[config.mk]
export PLATFORM = asap7
export DESIGN_NAME = fifo_wr_arbiter_flat
export DESIGN_NICKNAME = d
export VERILOG_FILES = /design/src/rtl/fifo_wr_arbiter_pkg.sv /design/src/rtl/fifo_wr_arbiter_if.sv /design/src/rtl/fifo_wr_arbiter_rr_pick.sv /design/src/rtl/fifo_wr_arbiter.sv /design/src/flat_wrapper.sv
export SDC_FILE = /design/constraint.sdc
export NUM_CORES = 1
export LEC_CHECK = 0
export ABC_AREA = 0
export BUFFER_PORTS_ARGS = -buffer_cell BUFx2_ASAP7_75t_R
export CAP_MARGIN = 20
export CORE_UTILIZATION = 44
export CORNER = TC
export CTS_CLUSTER_SIZE = 24
export DETAILED_ROUTE_END_ITERATION = 8
export GPL_TIMING_DRIVEN = 0
export PLACE_DENSITY = 0.75
export SLEW_MARGIN = 15
export SYNTH_ARGS = -nofsm -noshare
export SYNTH_HDL_FRONTEND = slang
export SYNTH_SLANG_ARGS = --single-unit
[constraint.sdc]
# times in ps, capacitances in fF
create_clock -name wclk -period 220 [get_ports wclk]
set_input_delay 11 -clock wclk [delete_from_list [all_inputs] [get_ports wclk]]
set_output_delay 11 -clock wclk [all_outputs]
set_load 1 [all_outputs]
[src/rtl/fifo_wr_arbiter_pkg.sv]
// Shared types and defaults for the FIFO write-port arbiter.
// Contents: FSM state enum, default parameter constants, one-hot helper.
package fifo_arb_pkg;

   localparam int unsigned N_DEF         = 4;
   localparam int unsigned DATA_DEF      = 8;
   localparam int unsigned MAX_BURST_DEF = 4;
   localparam int unsigned MAX_N         = 32;

   typedef enum logic [1:0] {
      IDLE = 2'd0,
      XFER = 2'd1,
      GAP  = 2'd2
   } state_e;

   // One-hot vector with bit idx set; callers cast down to their own width.
   function automatic logic [MAX_N-1:0] onehot(input int unsigned idx);
      onehot = MAX_N'(1) << idx;
   endfunction

endpackage

[src/rtl/fifo_wr_arbiter_if.sv]
// Requester/FIFO-side bundle of the write-port arbiter.
// master: arbiter view (drives ack, grant, w_en, wdata, busy).
// slave : environment view (drives req, wdata_in, full).
interface fifo_wr_arbiter_if
   import fifo_arb_pkg::*;
#(
   parameter int unsigned N    = N_DEF,
   parameter int unsigned DATA = DATA_DEF
) ();

   logic [N-1:0]      req;
   logic [N*DATA-1:0] wdata_in;
   logic              full;
   logic [N-1:0]      ack;
   logic [N-1:0]      grant;
   logic              w_en;
   logic [DATA-1:0]   wdata;
   logic              busy;

   modport master (
      input  req, wdata_in, full,
      output ack, grant, w_en, wdata, busy
   );

   modport slave (
      output req, wdata_in, full,
      input  ack, grant, w_en, wdata, busy
   );

endinterface

[src/rtl/fifo_wr_arbiter_rr_pick.sv]
// Combinational round-robin picker: first set request at or after ptr.
// Ports: req (request vector), ptr (start index), idx (winner), valid (any request).
module rr_pick
   import fifo_arb_pkg::*;
#(
   parameter int unsigned N = N_DEF
) (
   input  logic [N-1:0]         req,
   input  logic [$clog2(N)-1:0] ptr,
   output logic [$clog2(N)-1:0] idx,
   output logic                 valid
);

   localparam int unsigned IW = $clog2(N);

   int unsigned      pos;
   logic [IW-1:0]    pos_w;

   // Scan offsets farthest-first so the nearest set request overwrites last.
   always_comb begin
      idx   = '0;
      valid = |req;
      pos   = 0;
      pos_w = '0;
      for (int unsigned k = 0; k < N; k++) begin
         pos = 32'(ptr) + (N - 1 - k);
         if (pos >= N) pos = pos - N;
         pos_w = IW'(pos);
         if (req[pos_w]) idx = pos_w;
      end
   end

endmodule

[src/rtl/fifo_wr_arbiter.sv]
// Shares the async-FIFO write port among N wclk-domain requesters.
// Round-robin grants, up to MAX_BURST words per grant, one idle GAP cycle after
// every write so the FIFO's registered full flag is current before the next one.
// Ports: wclk (clock), wrst (sync active-low reset), bus (master modport:
//   req/wdata_in/full in; ack/w_en/wdata combinational, grant registered, busy).
// Build option: FIFO_ARB_PRIO0_EN gives requester 0 strict priority in IDLE.
module fifo_wr_arbiter
   import fifo_arb_pkg::*;
#(
   parameter int unsigned N         = N_DEF,
   parameter int unsigned DATA      = DATA_DEF,
   parameter int unsigned MAX_BURST = MAX_BURST_DEF
) (
   input  logic               wclk,
   input  logic               wrst,
   fifo_wr_arbiter_if.master  bus
);

   localparam int unsigned IW = $clog2(N);
   localparam int unsigned CW = $clog2(MAX_BURST + 1);

   state_e          state_q, state_d;
   logic [IW-1:0]   owner_q, owner_d;
   logic [IW-1:0]   ptr_q,   ptr_d;
   logic [CW-1:0]   cnt_q,   cnt_d;
   logic [N-1:0]    grant_q, grant_d;

   logic [IW-1:0]   rr_idx;
   logic [IW-1:0]   pick_idx;
   logic            pick_valid;
   logic [IW-1:0]   rel_ptr;
   logic            owner_req;
   logic            wr_c;
   logic            rel;
   logic            wr_ok;

   rr_pick #(.N(N)) u_rr_pick (
      .req   (bus.req),
      .ptr   (ptr_q),
      .idx   (rr_idx),
      .valid (pick_valid)
   );

`ifdef FIFO_ARB_PRIO0_EN
   assign pick_idx = bus.req[0] ? '0 : rr_idx;
`else
   assign pick_idx = rr_idx;
`endif

   assign owner_req = bus.req[owner_q];

   // Pointer after release: next index after owner, wrapping at N.
   always_comb begin
      rel_ptr = (owner_q == IW'(N - 1)) ? '0 : owner_q + IW'(1);
`ifdef FIFO_ARB_PRIO0_EN
      // Index 0 is served by priority, so round-robin resumes at 1.
      if (rel_ptr == '0 && owner_q != '0) rel_ptr = IW'(1);
`endif
   end

   // State register.
   always_ff @(posedge wclk) begin
      if (!wrst) begin
         state_q <= IDLE;
         owner_q <= '0;
         ptr_q   <= '0;
         cnt_q   <= '0;
         grant_q <= '0;
      end else begin
         state_q <= state_d;
         owner_q <= owner_d;
         ptr_q   <= ptr_d;
         cnt_q   <= cnt_d;
         grant_q <= grant_d;
      end
   end

   // Next-state and write decision.
   always_comb begin
      state_d = state_q;
      owner_d = owner_q;
      ptr_d   = ptr_q;
      cnt_d   = cnt_q;
      grant_d = grant_q;
      wr_c    = 1'b0;
      rel     = 1'b0;
      case (state_q)
         IDLE: begin
            if (pick_valid && !bus.full) begin
               state_d = XFER;
               owner_d = pick_idx;
               grant_d = N'(onehot(32'(pick_idx)));
            end
         end
         XFER: begin
            if (!owner_req) begin
               rel = 1'b1;
            end else if (!bus.full) begin
               wr_c    = 1'b1;
               cnt_d   = cnt_q + CW'(1);
               state_d = GAP;
            end
         end
         GAP: begin
            if (cnt_q == CW'(MAX_BURST) || !owner_req) rel = 1'b1;
            else                                       state_d = XFER;
         end
         default: state_d = IDLE;
      endcase
      if (rel) begin
         state_d = IDLE;
         grant_d = '0;
         cnt_d   = '0;
         ptr_d   = rel_ptr;
      end
   end

   // Reset masks the combinational write so an in-flight word is dropped whole.
   assign wr_ok    = wr_c & wrst;
   assign bus.w_en = wr_ok;
   assign bus.ack  = wr_ok ? grant_q : '0;
   assign bus.grant = grant_q;
   assign bus.busy  = (state_q != IDLE);

   // Owner data mux; zero with no owner or during reset.
   always_comb begin
      bus.wdata = '0;
      if (wrst && |grant_q) begin
         for (int unsigned i = 0; i < N; i++) begin
            if (owner_q == IW'(i)) bus.wdata = bus.wdata_in[i*DATA +: DATA];
         end
      end
   end

endmodule
[src/flat_wrapper.sv]
// flat-port wrapper written by rule: the top's interface ports become plain ports
module fifo_wr_arbiter_flat import fifo_arb_pkg::*;
#(
   parameter int unsigned N         = N_DEF,
   parameter int unsigned DATA      = DATA_DEF,
   parameter int unsigned MAX_BURST = MAX_BURST_DEF
)
  (wclk, wrst, bus_req, bus_wdata_in, bus_full, bus_ack, bus_grant, bus_w_en, bus_wdata, bus_busy);
  fifo_wr_arbiter_if #(.N(N), .DATA(DATA)) bus_i ();
  input  logic wclk;
  input  logic wrst;
  input wire logic [$bits(bus_i.req)-1:0] bus_req;
  input wire logic [$bits(bus_i.wdata_in)-1:0] bus_wdata_in;
  input wire logic [$bits(bus_i.full)-1:0] bus_full;
  output wire logic [$bits(bus_i.ack)-1:0] bus_ack;
  output wire logic [$bits(bus_i.grant)-1:0] bus_grant;
  output wire logic [$bits(bus_i.w_en)-1:0] bus_w_en;
  output wire logic [$bits(bus_i.wdata)-1:0] bus_wdata;
  output wire logic [$bits(bus_i.busy)-1:0] bus_busy;
  assign bus_i.req = bus_req;
  assign bus_i.wdata_in = bus_wdata_in;
  assign bus_i.full = bus_full;
  assign bus_ack = bus_i.ack;
  assign bus_grant = bus_i.grant;
  assign bus_w_en = bus_i.w_en;
  assign bus_wdata = bus_i.wdata;
  assign bus_busy = bus_i.busy;
  fifo_wr_arbiter #(.N(N), .DATA(DATA), .MAX_BURST(MAX_BURST)) u_core (.wclk(wclk), .wrst(wrst), .bus(bus_i));
endmodule
; ---- Yosys cells after proc, flatten, opt, wreduce, memory -nomap -nowiden
; Index checks and enable logic that the tools add are counted.
[classes]
shifts = 1
n_reduce_logical = 14
n_mux = 36
addsub = 9
bitwise_logic = 3
n_eq_ne = 10
magnitude_cmp = 9
[op_table]
columns = operator, n
row1 = $mux 8, 5
row2 = $mux 2, 13
row3 = $lt 2x3->1 const B, 5
row4 = $bmux 1 s2, 5
row5 = $mux 1, 10
row6 = $ge 3x3->1 const B, 3
row7 = $reduce_or 4->1, 2
row8 = $sub 2x1->2 const B, 4
row9 = $add 2x2->3 const B, 2
row10 = $eq 2x2->1 const B, 3
row11 = $pmux 2 s3, 1
row12 = $eq 2x1->1 const B, 2
row13 = $logic_not 2->1, 2
row14 = $mux 4, 1
row15 = $ne 2x1->1 const B, 2
row16 = $ne 2x2->1 const B, 2
row17 = $reduce_and 4->1, 1
row18 = $shl 1x2->4 const A, 1
row19 = $add 2x1->3 const B, 1
row20 = $add 3x1->3 const B, 1
row21 = $eq 3x3->1 const B, 1
row22 = $ge 2x3->1 const B, 1
row23 = $reduce_and 3->1, 1
row24 = $add 2x1->2 const B, 1
row25 = other kinds (9), 12
[word_totals]
inputBits = 39
ff_bits = 13
output_inout_bits = 18
elab_cells = 87

; ---- Longest topological paths before layout
; Gate-level depths: netlist (run 1).
[logic_depth]
depth_word = 10
depth_mapped = 7
ltp_nobuf = 5

; ---- Hierarchy
; From an unflattened synthesis (run 1), not the netlist that was laid out.
[hier_totals]
hier_cells = 160
area_unflattened_um2 = 17.117
[by_module_without_submodules]
columns = module, area_each_um2, n_inst, cells_each, seq_area_each_um2
row1 = fifo_wr_arbiter, 15.834, 1, 146, 3.791
row2 = rr_pick, 1.283, 1, 14, 0.000

; ---- Worst setup path before layout (run 1)
; Ideal clock, no wire load.
[synth_path]
path_kind = register to output
startpoint = register u_core.owner_q[1]
endpoint = output port bus_wdata[2]
path_buffers = 2
setup_slack_ps = -26.7
arrival_ps = 235.7
stages_incl_launch_ff = 7
cell_sequence = DFFHQNx1 > BUFx2 > INVx1 > BUFx2 > AO21x1 > OR2x2 > OA211x2
[synth_between]
elab_chain_cells = 6
elab_cells_between_ends = 9
classes_between = eq/ne: 3 / mux: 5 / reduce/logical: 1
[synth_rtl]
columns = item, line_no
row1 = "start, declared", fifo_wr_arbiter.sv:23  ; logic [IW-1:0] owner_q, owner_d;
row2 = "start signal, assigned", fifo_wr_arbiter.sv:71  ; owner_q <= owner_d;
row3 = $logic_not 2->1, fifo_wr_arbiter.sv:130  ; if (owner_q == IW'(i)) bus.wdata = bus.wdata_in[i*DATA +: DATA];
row4 = $mux 8 (3 in series), fifo_wr_arbiter.sv:130
row5 = $mux 8 *, fifo_wr_arbiter.sv:130
row6 = $mux 8 *, fifo_wr_arbiter.sv:128  ; if (wrst && |grant_q) begin
row7 = "end, declared", flat_wrapper.sv:18  ; output wire logic [$bits(bus_i.wdata)-1:0] bus_wdata;
; Every way passes the cells marked *; elsewhere a longest branch is shown, timed or not.

; ---- Worst setup path after layout (run 1)
[layout_path]
startpoint = register u_core.owner_q[1]
endpoint = output port bus_wdata[0]
; Same word-level chain as after synthesis.

==> reports/results.ini, run 1 <==
[detailed_routing]
vias=1531
wl_m2_um=143
viasPerCell=5.91
wl_per_cell_um=1.52
top_layer=M5
antenna_left=0
firstDrtPassIters=2
dr_wl_m4_um=37
drcViolationCount=0
drt_iter0_drc=31
wl_um=393
wl_m3_um=172

[floorplanning]
core_um2=35.6
core.rowCount=22
die_h_um=8.06
dieArea_um2=65.0
die_x_um=8.06
start_util_pct=45.5
ios=57

[run]
cap_violations=0

[yosys]
synth_cell_type_count=26
netlist.area_leader.share_pct=23.4
synthTopCellsByArea=DFFHQNx1, AND2x2, OA211x2, AO21x1, NOR2x1
synth_common_cells=AND2x2, AO21x1, INVx1
async_reset_ff_share_pct=0
synth_top_area_cell=DFFHQNx1
synth_cells=147
avgSynthCellArea_um2=0.110
yosysWarningCount=1
ys_ff_latch=13
synth_top_flop_cell=DFFHQNx1
syn_area_um2=16.2
yosysMostFrequentCell=AND2x2
synth_fp_nets=186
ys_seq_area_share_pct=23.4

[pwr]
cellPowerDensity_mw_per_mm2=9200
p_sw_mw=0.0671
p_leak_nw=24.4
seqPwrFrac_pct=37.8
clockPowerShare_pct=19.2
finalPower_mw=0.219
ir_worst_vdd_uv=2480
netSwitchingFraction_pct=30.7
p_int_mw=0.151
combinationalPowerShare_pct=42.9

[place]
dpl.hpwl_um=311
place.gp.congestion=0.510
placed_area_um2=22.0
portBuffers=55

[clock_tree]
cts_buffers=3
cts.clk_slew.worst_paths_ps=26
cts_max_level=1
clock_sinks=13
clockBufferDepth=2
cts_tree=built
clk_latency_ps=43
cts-root-buf=BUFx2

[run_status]
violations=setup timing
outcome=finished, violations left

[timing]
post-route-min-period_ps=283
fin_skew_ps=3.52
fin_crit_sh_pct=129
rsz0062_at_grt=yes
slew_headroom_pct=80.5
setup_slack_ps=-63.1
worstMarginPinSlew_ps=62.4
setup_violations=24
slew_viol_final=0
hold_viol=0
fmax_mhz=3530

[grt]
grt.overflow.total=0
grt_pass1_vias=1557
grt_max_degree=11
grt_pass1_wl_um=650
track_usage_pct=7.66

[finish]
drive_gt1_share_pct=66.0
final_nets=255
fillers=194
diodes=0
design_area_um2=23.8
syn_to_final_growth_pct=46.8

[min_path]
hold_path.class=primary input to flip-flop

[critical_path]
startpoint_type=flip-flop
end_kind=output pin
path_max_fanout=6
crit_required_ps=209
crit_arrival_ps=272
path_class=flip-flop to output pin

-- cell type report --
| type | instances | area (µm²) | area share (%) |
|---|---|---|---|
| multi-input cells | 108 | 11.4 | 48.2 |
| plain buffers | 6 | 0.802 | 3.37 |
| well taps | 44 | 1.28 | 5.40 |
| clock buffers | 4 | 0.292 | 1.23 |
| inverters | 19 | 0.962 | 4.05 |
| repair buffers | 65 | 5.18 | 21.8 |
| flip-flops and latches | 13 | 3.81 | 16.0 |
-- state kept, by name, summed over array words and instances, names as in the netlist --
| signal | count |
|---|---|
| u_core.bus.grant | 4 |
| u_core.cnt_q | 3 |
| u_core.owner_q | 2 |
| u_core.ptr_q | 2 |
| u_core.state_q | 2 |
-- cell usage in the layout (no fill, tap or decap), drive strengths merged --
cell type	n
AND2	22
AND3	2
AND4	3
AO21	20
AOI21	1
AOI221	2
BUF	75
DFFHQN	13
INV	19
NAND2	6
NOR2	12
OA21	3
OA211	16
OA22	1
OA31	1
OAI21	1
OAI22	1
OR2	9
OR3	2
OR4	1
OR5	1
XNOR2	2
XOR2	2
-- layer usage --
layer	track usage, %	vias up
M1	-	634
M7	0	-
M4	2.89	32
M2	15.2	762
M3	14.7	103
M5	4.96	0
M6	0	0
-- final timing paths --
check	startpoint	endpoint	slack [ps]	cells past startpoint
min	wrst	u_core.owner_q[1]$_SDFFE_PN0P_	4	3
max	u_core.owner_q[1]$_SDFFE_PN0P_	bus_wdata[0]	-63	6
min reg2reg	u_core.cnt_q[1]$_SDFFE_PP0P_	u_core.cnt_q[1]$_SDFFE_PP0P_	68	2
max reg2reg	u_core.owner_q[1]$_SDFFE_PN0P_	u_core.cnt_q[2]$_SDFFE_PP0P_	-39	6
-- what timing repair did --
item,CTS,global route
hold buffers,1,0
setup buffers,7,2
resized for setup,17,5
endpoints found under the setup margin,24,25
endpoints found under the hold margin,2,0
cloned,1,0
pin swaps,10,6
-- critical path, stage by stage (launching register included) --
cell	delay [ps]
DFFHQNx2	78
BUFx3	31
AND2x2	22
AO21x1	22
OR2x2	22
OA211x2	34
BUFx2	21
-- cell families (layout without fill, tap and decap cells) --
group                     after synthesis  in the layout  share of synthesized area [%]
xor gates and xnor gates                4              4                           3.96
buffers and inverters                  26             94                           9.28
AOI/OAI and AO/OA                      46             46                           31.4
and+or+nand+nor                        58             58                           32.0
DFF                                    13             13                           23.4
-- metrics by stage --
stage	util, %	cells	hold slack (ps)	setup TNS [ps]	setup slack, ps
2_1_floorplan	-	147	14.1	-70.1	-13.2
3_3_place_gp	61.8	246	39.5	-515	-40.1
3_5_place_dp	61.8	246	39.7	-574	-42.9
4_1_cts	65.9	258	4.16	-1017	-63.0
5_1_grt	66.7	259	3.91	-1233	-71.7
6_report	66.7	259	4.33	-1046	-63.1
-- power by group through the flow --
| stage | registers [mW] | clock network, mW | logic (mW) |
|---|---|---|---|
| 2_1_floorplan | 0.0848 | 0 | 0.0609 |
| 3_3_place_gp | 0.0854 | 0 | 0.0837 |
| 3_5_place_dp | 0.0855 | 0 | 0.0848 |
| 4_1_cts | 0.0826 | 0.0421 | 0.0927 |
| 5_1_grt | 0.0830 | 0.0446 | 0.0980 |
| 6_report | 0.0827 | 0.0420 | 0.0938 |
(Power assumes the default switching activity.)
==> inputs of run 2 (changes only) <==
- CORE_ASPECT_RATIO: default -> 0.8
- RECOVER_POWER: default -> 25
==> reports/results.ini, run 2 (synthesis results as in run 1) <==
[detailed_routing]
vias=1541  ; +0.65%
firstDrtPassIters=2  ; unchanged
wl_um=388  ; -1.3%
wl_per_cell_um=1.51  ; -0.50%
antenna_left=0  ; unchanged
drcViolationCount=0  ; unchanged
drt_iter0_drc=19  ; -39%
viasPerCell=6.00  ; +1.4%

[run_status]
outcome=finished, violations left
violations=setup timing

[finish]
fin_cells=257  ; -0.77%
largest_reg_flops=4  ; unchanged
final_cell_mix=BUFx2, AND2x2, BUFx3
syn_to_final_growth_pct=46.7
final-seq-area_um2=3.81  ; unchanged
layout_commonest_cell=BUFx2
final_nets=259  ; +1.6%
final_core_util_pct=68.5  ; +1.8 points
drive_gt1_share_pct=66.7  ; +0.62 points
fillers=198  ; +2.1%
multi_input_area_um2=11.3  ; -1.5%
diodes=0  ; unchanged

[timing]
fin_crit_sh_pct=128  ; -0.32 points
fmax_mhz=3540  ; +0.25%
worstMarginPinSlew_ps=59.5  ; -2.93 ps
setup_violations=23  ; -4.2%
setup_slack_ps=-62.4  ; +0.699 ps
fin_skew_ps=3.05  ; -0.472 ps
post-route-min-period_ps=282  ; -0.698 ps
slew_viol_final=0  ; unchanged
slew_headroom_pct=81.4  ; +0.92 points
hold_viol=0  ; unchanged
rsz0062_at_grt=yes

[pwr]
cellPowerDensity_mw_per_mm2=9280  ; +0.97%
finalPower_mw=0.220  ; +0.84%
ir_worst_vdd_uv=3770  ; +52%
p_leak_nw=24.5  ; +0.45%

[critical_path]
path_buf_inv=2  ; unchanged
crit_path_max_incr_delay_ps=77  ; about the same
path_max_fanout=6  ; unchanged
worst_path_max_delay_cell=DFFHQNx2
crit_arrival_ps=271  ; about the same
crit_family=flip-flops
startpoint_type=flip-flop
worstPathCellList=BUFx6f > AND2x2 > AO21x1 > OR2x2 > OA211x2 > BUFx3
end_kind=output pin
crit_required_ps=209  ; about the same
path_class=flip-flop to output pin

[grt]
grt_max_degree=11  ; unchanged
track_usage_pct=7.25  ; -0.41 points
grt_pass1_vias=1524  ; -2.1%
grt_pass1_wl_um=627  ; -3.5%
grt.overflow.total=0  ; unchanged

[clock_tree]
cts_buffers=3  ; unchanged
cts.clk_slew.worst_paths_ps=26  ; about the same
clk_latency_ps=42  ; about the same
cts-root-buf=BUFx2
clock_sinks=13  ; unchanged
clockBufferDepth=2  ; unchanged
cts_max_level=1  ; unchanged
cts_tree=built

[floorplanning]
core.rowCount=19  ; -14%
die_x_um=8.78  ; +8.9%
die_h_um=7.42  ; -7.9%
ios=57  ; unchanged
core_um2=34.6  ; -2.7%
dieArea_um2=65.2  ; +0.24%
start_util_pct=46.7  ; +1.3 points

[min_path]
hold_path.class=primary input to flip-flop

[place]
portBuffers=55  ; unchanged
place.gp.congestion=0.516  ; +1.1%
dp_cells=240  ; -2.4%
dpl.hpwl_um=321  ; +3.2%

[run]
cap_violations=0  ; unchanged

## run 2: final timing paths
kind                                  start                             end  slack [ps]  depth (start not counted)
max          u_core.owner_q[1]$_SDFFE_PN0P_                    bus_wdata[6]         -62                          6
min                                    wrst  u_core.owner_q[1]$_SDFFE_PN0P_           5                          3
max reg2reg  u_core.owner_q[1]$_SDFFE_PN0P_    u_core.cnt_q[2]$_SDFFE_PP0P_         -34                          6
min reg2reg    u_core.cnt_q[1]$_SDFFE_PP0P_    u_core.cnt_q[1]$_SDFFE_PP0P_          70                          2
## run 2: final cells by class
cell class	instances	share of cell area, %
Inverter	19	4.12
Tap cell	38	4.67
Timing Repair Buffer	69	23.1
Sequential cell	13	16.0
Clock buffer	4	1.23
Multi-Input combinational cell	108	47.5
Buffer	6	3.38
## run 2: worst register-to-register path, stage by stage (launching register included)
cell and delay [ps]:
DFFHQNx2 73, NAND2x1 13, OA211x2 37, BUFx3 20, OR5x1 52, XNOR2x2 32
AND2x2 19
## run 2: layer usage
layer | GRT usage [%] | vias up | wire [µm]
M7 | 0 | - | 0
M6 | 0 | 0 | 0
M5 | 3.84 | 0 | 34
M4 | 3.58 | 38 | 45
M3 | 12.1 | 99 | 161
M2 | 16.5 | 762 | 147
M1 | - | 642 | -
## run 2: power breakdown
part	switching [mW]	total [mW]	internal [mW]	leakage (nW)
registers	0.00636	0.0827	0.0763	2.93
clock network	0.0240	0.0425	0.0185	0.273
logic	0.0371	0.0952	0.0581	21.3
total	0.0675	0.220	0.153	24.5
## run 2: timing repair
item	CTS	global route
pin swaps	10	8
cloned	1	0
endpoints found under the hold margin	2	0
endpoints found under the setup margin	24	25
setup buffers	5	8
hold buffers	1	0
gates resized for setup	12	9
## run 2: per-stage QoR
step	cell area (µm²)	hold WS, ps	setup WS [ps]	TNS, ps
floorplan	16.7	14.1	-13.2	-70.1
global placement	21.8	38.6	-39.5	-494
detailed placement	21.8	39.4	-40.8	-525
CTS	22.9	5.47	-67.0	-1105
global route	23.7	2.90	-68.5	-1153
finish	23.7	4.50	-62.4	-998
